==> src/rtl/v_lsu_mem_ctrl.sv <==
// v_lsu_mem_ctrl
// Sequencer and arbiter for the four 32-bit data-memory banks shared by the
// vector load path and the vector store path. One whole-register-group
// request is accepted at a time, then walked one 128-bit beat per cycle
// (one 32-bit word per bank).
//
// Ports:
//   clk, nrst                 clock (rising edge), async active-low reset
//   ld_valid/ld_ready         load request handshake; ready only in IDLE
//   ld_addr, ld_lmul          load base word address and LMUL encoding
//   st_valid/st_ready         store request handshake; ready only in IDLE
//   st_addr, st_lmul, st_data store base address, LMUL, 512-bit data
//   mem_addr0..3              bank word addresses (same value on all banks)
//   mem_we                    per-bank write enable, bit b = bank b
//   mem_wdata0..3             bank write data
//   mem_rdata0..3             bank read data, valid RD_LAT cycles after addr
//   ld_data, ld_done          assembled load result and its one-cycle pulse
//   st_done                   one-cycle pulse after the last store beat
//   busy                      controller is not idle
module v_lsu_mem_ctrl #(
  parameter int unsigned ADDR_W = 14,
  parameter int unsigned RD_LAT = 1
) (
  input  logic              clk,
  input  logic              nrst,
  input  logic              ld_valid,
  output logic              ld_ready,
  input  logic [ADDR_W-1:0] ld_addr,
  input  logic [2:0]        ld_lmul,
  input  logic              st_valid,
  output logic              st_ready,
  input  logic [ADDR_W-1:0] st_addr,
  input  logic [2:0]        st_lmul,
  input  logic [511:0]      st_data,
  output logic [ADDR_W-1:0] mem_addr0,
  output logic [ADDR_W-1:0] mem_addr1,
  output logic [ADDR_W-1:0] mem_addr2,
  output logic [ADDR_W-1:0] mem_addr3,
  output logic [3:0]        mem_we,
  output logic [31:0]       mem_wdata0,
  output logic [31:0]       mem_wdata1,
  output logic [31:0]       mem_wdata2,
  output logic [31:0]       mem_wdata3,
  input  logic [31:0]       mem_rdata0,
  input  logic [31:0]       mem_rdata1,
  input  logic [31:0]       mem_rdata2,
  input  logic [31:0]       mem_rdata3,
  output logic [511:0]      ld_data,
  output logic              ld_done,
  output logic              st_done,
  output logic              busy
);

  typedef enum logic [2:0] {
    IDLE,
    LD_ISSUE,
    LD_DRAIN,
    LD_DONE,
    ST_WRITE,
    ST_DONE
  } state_t;

  state_t            state;
  logic              ptr_st;     // 0: load wins a tie, 1: store wins a tie
  logic [1:0]        beat;       // beat currently on the bank address bus
  logic [1:0]        beat_nx;
  logic [1:0]        last_beat;  // N-1
  logic [1:0]        cap_idx;    // next 128-bit ld_data slot to fill
  logic [RD_LAT-1:0] rd_pend;    // issued-read pipeline, oldest in MSB
  logic [ADDR_W-1:0] addr_q;
  logic [127:0]      wbeat;
  logic [383:0]      st_buf;     // beats 1..3; beat 0 goes straight to wbeat

  // Encodings other than 001/010 (including reserved ones) mean one beat.
  function automatic logic [1:0] last_of(input logic [2:0] lmul);
    case (lmul)
      3'b001:  return 2'd1;
      3'b010:  return 2'd3;
      default: return 2'd0;
    endcase
  endfunction

  assign beat_nx = beat + 2'd1;

  assign ld_ready = nrst && (state == IDLE) && ld_valid && (!st_valid || !ptr_st);
  assign st_ready = nrst && (state == IDLE) && st_valid && (!ld_valid || ptr_st);
  assign busy     = (state != IDLE);

  assign mem_addr0  = addr_q;
  assign mem_addr1  = addr_q;
  assign mem_addr2  = addr_q;
  assign mem_addr3  = addr_q;
  assign mem_wdata0 = wbeat[31:0];
  assign mem_wdata1 = wbeat[63:32];
  assign mem_wdata2 = wbeat[95:64];
  assign mem_wdata3 = wbeat[127:96];

  always_ff @(posedge clk or negedge nrst) begin
    if (!nrst) begin
      state     <= IDLE;
      ptr_st    <= 1'b0;
      beat      <= '0;
      last_beat <= '0;
      cap_idx   <= '0;
      rd_pend   <= '0;
      addr_q    <= '0;
      wbeat     <= '0;
      st_buf    <= '0;
      mem_we    <= '0;
      ld_data   <= '0;
      ld_done   <= 1'b0;
      st_done   <= 1'b0;
    end else begin
      ld_done <= 1'b0;
      st_done <= 1'b0;
      // Each LD_ISSUE cycle launches one bank read; it returns RD_LAT
      // edges later. The single LD_DRAIN cycle assumes RD_LAT == 1.
      rd_pend <= RD_LAT'({rd_pend, state == LD_ISSUE});

      if (rd_pend[RD_LAT-1]) begin
        ld_data[128*cap_idx +: 128] <= {mem_rdata3, mem_rdata2, mem_rdata1, mem_rdata0};
        cap_idx <= cap_idx + 2'd1;
      end

      case (state)
        IDLE: begin
          if (ld_ready) begin
            state     <= LD_ISSUE;
            ptr_st    <= 1'b1;
            addr_q    <= ld_addr;
            beat      <= '0;
            cap_idx   <= '0;
            last_beat <= last_of(ld_lmul);
            for (int unsigned k = 0; k < 4; k++) begin
              if (k > 32'(last_of(ld_lmul))) ld_data[128*k +: 128] <= '0;
            end
          end else if (st_ready) begin
            state     <= ST_WRITE;
            ptr_st    <= 1'b0;
            addr_q    <= st_addr;
            beat      <= '0;
            last_beat <= last_of(st_lmul);
            mem_we    <= '1;
            wbeat     <= st_data[127:0];
            st_buf    <= st_data[511:128];
          end
        end
        LD_ISSUE: begin
          if (beat == last_beat) begin
            state  <= LD_DRAIN;
            addr_q <= '0;
          end else begin
            beat   <= beat_nx;
            addr_q <= addr_q + ADDR_W'(1);
          end
        end
        LD_DRAIN: begin
          state   <= LD_DONE;
          ld_done <= 1'b1;
        end
        LD_DONE: state <= IDLE;
        ST_WRITE: begin
          if (beat == last_beat) begin
            state   <= ST_DONE;
            st_done <= 1'b1;
            mem_we  <= '0;
            addr_q  <= '0;
            wbeat   <= '0;
          end else begin
            beat   <= beat_nx;
            addr_q <= addr_q + ADDR_W'(1);
            // st_buf starts at beat 1, so beat k+1 lives at st_buf slot k.
            wbeat  <= st_buf[128*beat +: 128];
          end
        end
        ST_DONE: state <= IDLE;
        default: state <= IDLE;
      endcase
    end
  end

endmodule

==> config.mk <==
export PLATFORM = asap7
export DESIGN_NAME = v_lsu_mem_ctrl
export DESIGN_NICKNAME = d
export VERILOG_FILES = /design/src/rtl/v_lsu_mem_ctrl.sv
export SDC_FILE = /design/constraint.sdc
export NUM_CORES = 2
export LEC_CHECK = 0
export BUFFER_PORTS_ARGS = -buffer_cell BUFx2_ASAP7_75t_R
export CAP_MARGIN = 0
export CELL_PAD_IN_SITES_DETAIL_PLACEMENT = 0
export CELL_PAD_IN_SITES_GLOBAL_PLACEMENT = 1
export CORE_AREA = 1 1 45.7 45.9
export CORNER = TC
export DETAILED_ROUTE_END_ITERATION = 7
export DIE_AREA = 0 0 46.7 46.9
export PLACE_DENSITY_LB_ADDON = 0.05
export REMOVE_ABC_BUFFERS = 1
export SLEW_MARGIN = 30
export SYNTH_ARGS = -nofsm -noshare
export SYNTH_HDL_FRONTEND = slang
export SYNTH_SLANG_ARGS = --single-unit
==> constraint.sdc <==
# times in ps, capacitances in fF
create_clock -name clk -period 400 [get_ports clk]
set_input_delay 60 -clock clk [delete_from_list [all_inputs] [get_ports clk]]
set_output_delay 60 -clock clk [all_outputs]
set_load 1 [all_outputs]
==> out/metrics.yaml <==
status:
  status: "finished, violations left"
  violations: "negative setup slack"
synthesis:
  synth_top_area_frac: 0.5454
  synth_top_cell_by_area: "DFFASRHQNx1"
  synth_warnings: 1
  syn_inst: 5003
  synthTopCellsByCount: "DFFASRHQNx1, INVx1, AO21x1"
  synth-async-reset-ratio: 1.000
  synth-seq-cells: 1052
  yosysMostFrequentCell: "DFFASRHQNx1"
  syn_area_per_cell_um2: 0.1461
  ys.flop_type: "DFFASRHQNx1"
  synth_area_leaders: "DFFASRHQNx1, OA211x2, AO21x1"
  synth-seq-area-share: 0.5454
  synthesis.area_um2: 731.2
  yosysUniqueCellTypes: 31
clock_tree:
  cts_buffers: 60
  clock-sinks: 1052
  clk_pin_slew_ps: 18
  cts_root_buf: "BUFx16f"
  cts_tree: "built"
  clock_path_buffers: 3
  htree_num_levels: 2
  clock_latency_ps: 100
sta:
  setup_ws_ps: -2.683
  rsz0062_at_grt: "false"
  maxSlewHeadroom: 0.1820
  tightestPinTransition_ps: 261.8
  finClkSkew_ps: 10.89
  period_needed_ps: 402.7
  setup_violations: 13
  drv_slew: 0
  max_freq_mhz: 2483
  finalCritPeriodShare: 1.007
  finalHoldViolCount: 0
  tns_ps: -15.64
critical_path:
  cp.required_ps: 487
  crit_fanout: 84
  cpMostUsedCell: "OAI21x1"
  timing.rr.end: "ld_data[141]$_DFF_PN0_"
  cp-end-kind: "register"
  cp_num_buf_inv: 3
  path_delay_family: "compound AO/OA/AOI/OAI gates"
  regToRegStartpoint: "state[0]$_DFFE_PN0P_"
  worstPathArrival_ps: 490
  start_kind: "register"
  critical_path.slowest_cell: "OA211x2"
  slowest_delay_ps: 88
  path_cells: "BUFx3 > AND5x2 > OAI21x1 > INVx3 > OAI21x1 > BUFx6f > OA211x2"
  r2r_setup_slack_ps: -3
  crit_type: "reg2reg"
  crit_cells: 7
  reg2reg_depth: 7
power:
  ir_drop_mv: 7.453
  internal_power_mw: 11.51
  power_density_mw_per_mm2: 17440
  p_switching_mw: 5.999
  seqPwrFrac: 0.347
  total_power_mw: 17.51
  p_leak_nw: 699.8
  swShare: 0.3427
  clockPowerShare: 0.162
  p_comb_frac: 0.491
cells_and_area:
  syn_to_final_growth_pct: 37.29
  layout-drive-gt1-share: 0.4515
  diodes: 0
  nNetsFinal: 9152
  design_area_mm2: 0.001004
place:
  placed_area_um2: 872.7
  port_buffers: 1382
  dp_hpwl_um: 18250
  routabilityCongestion: 0.5938
die:
  core.rowCount: 166
  io_pins: 1383
  die_h_um: 46.90
  fp.dieW_um: 46.70
  dieArea_mm2: 0.002190
  coreArea_mm2: 0.002002
  start_util: 0.3653
global_routing:
  grt_overflow: 0
  grt_max_degree: 133
  grtUsageTotal: 0.1336
  first_global_vias: 54757
  grt_pass1_wl_um: 35580
route:
  vias_per_cell: 6.927
  via_count: 61862
  routedWlPerCell_um: 2.837
  antenna_left: 0
  drc_errors: 0
  drtIter0Drc: 1550
  routed_wl_um: 25330
  drtPass1Iterations: 4
hold_path:
  hold_class: "in2async"
flow_run:
  max_cap_violations: 0
[state kept, by name (all words and copies together), names as in the netlist, 2 cells and up]
register	cells
beat	2
cap_idx	2
last_beat	2
ld_data	512
mem_addr0	14
st_buf	384
state	3
wbeat	128
[tightest hold or removal path, stage by stage]
cell and delay [ps]:
BUFx2 19, BUFx8 31, BUFx6f 25
[area by class of cell]
class                           count  area (um2)
Fill cell                       11164       997.7
Sequential cell                  1052       398.8
Multi-Input combinational cell   2722       264.6
Timing Repair Buffer             2779       215.2
Tie cell                         1052       46.01
Inverter                          805       35.47
Clock buffer                       97       30.81
Tap cell                          416       12.13
Clock inverter                      5      0.6707
Timing Repair inverter              2      0.1750
[metal layers]
metal | wire (um) | track usage | up-vias | part of all wire
M1 | - | - | 22037 | -
M2 | 9062 | 0.2994 | 34601 | 0.36
M3 | 11450 | 0.2547 | 4241 | 0.45
M4 | 3349 | 0.06360 | 961 | 0.13
M5 | 1443 | 0.04380 | 16 | 0.057
M6 | 2 | 0 | 6 | 0.000079
M7 | 24 | 0.0009535 | - | 0.00095
[placed cells by master, fill, tap and decap left out, types with 5 or more instances in the layout]
master       count
TIEHIx1       1052
BUFx10          13
AO221x1        133
BUFx3           72
AO21x1         663
INVx4            5
AO32x1           5
DFFASRHQNx1   1052
BUFx2         2650
NOR2x1         392
BUFx16f         10
OA21x2         147
AND3x1          18
BUFx24          72
BUFx6f          43
OR3x1           13
OAI21x1          9
NAND2x1        517
INVx1          800
AND2x2         282
BUFx8           15
OA211x2        513
[cells by family after synthesis]
group,after synthesis,share of synthesized area
flops,1052,0.5454
simple gates,1241,0.1492
compound gates,1475,0.2112
buf+inv,1228,0.09280
xor+xnor,6,0.001316
other cells,1,0.00005982
[worst max path at each step]
stage,from,end,slack (ps)
2_1_floorplan,beat[0]$_DFFE_PN0P_,wbeat[0]$_DFFE_PN0P_,-1356
3_3_place_gp,nrst,st_buf[3]$_DFFE_PN0P_,14
3_5_place_dp,nrst,st_buf[233]$_DFFE_PN0P_,26
4_1_cts,ptr_st$_DFFE_PN0P_,st_ready,-8
5_1_grt,state[0]$_DFFE_PN0P_,ld_ready,0.2
6_report,state[0]$_DFFE_PN0P_,ld_data[141]$_DFF_PN0_,-3
[power by group through the flow]
stage | sequential, mW | combinational, mW | clock [mW]
2_1_floorplan | 6.12 | 5.78 | 0
3_3_place_gp | 6.14 | 8.06 | 0
3_5_place_dp | 6.14 | 8.08 | 0
4_1_cts | 6.08 | 8.55 | 2.85
5_1_grt | 6.15 | 9.02 | 2.94
6_report | 6.07 | 8.60 | 2.83
[metrics by stage]
stage / cells / setup WS, ps / utilization / hold WS (ps)
floorplan: 5631 / -1356 / - / 38.84
CTS: 8909 / -7.843 / 0.4977 / 0.01311
detailed placement: 7548 / 25.59 / 0.4360 / 67.06
global route: 8930 / 0.2295 / 0.5015 / 0.03628
global placement: 7548 / 14.20 / 0.4360 / 66.02
finish: 8930 / -2.683 / 0.5015 / 9.638
[repair_timing]
action / CTS / global route
endpoints found under the setup margin: 2 / 50
setup buffers: 6 / 2
gates cloned: 1 / 2
hold endpoints to repair: 1047 / 0
gates resized for setup: 2 / 5
pin swaps: 0 / 2
hold buffers: 1253 / 0
Power figures use the tool's default switching activity.
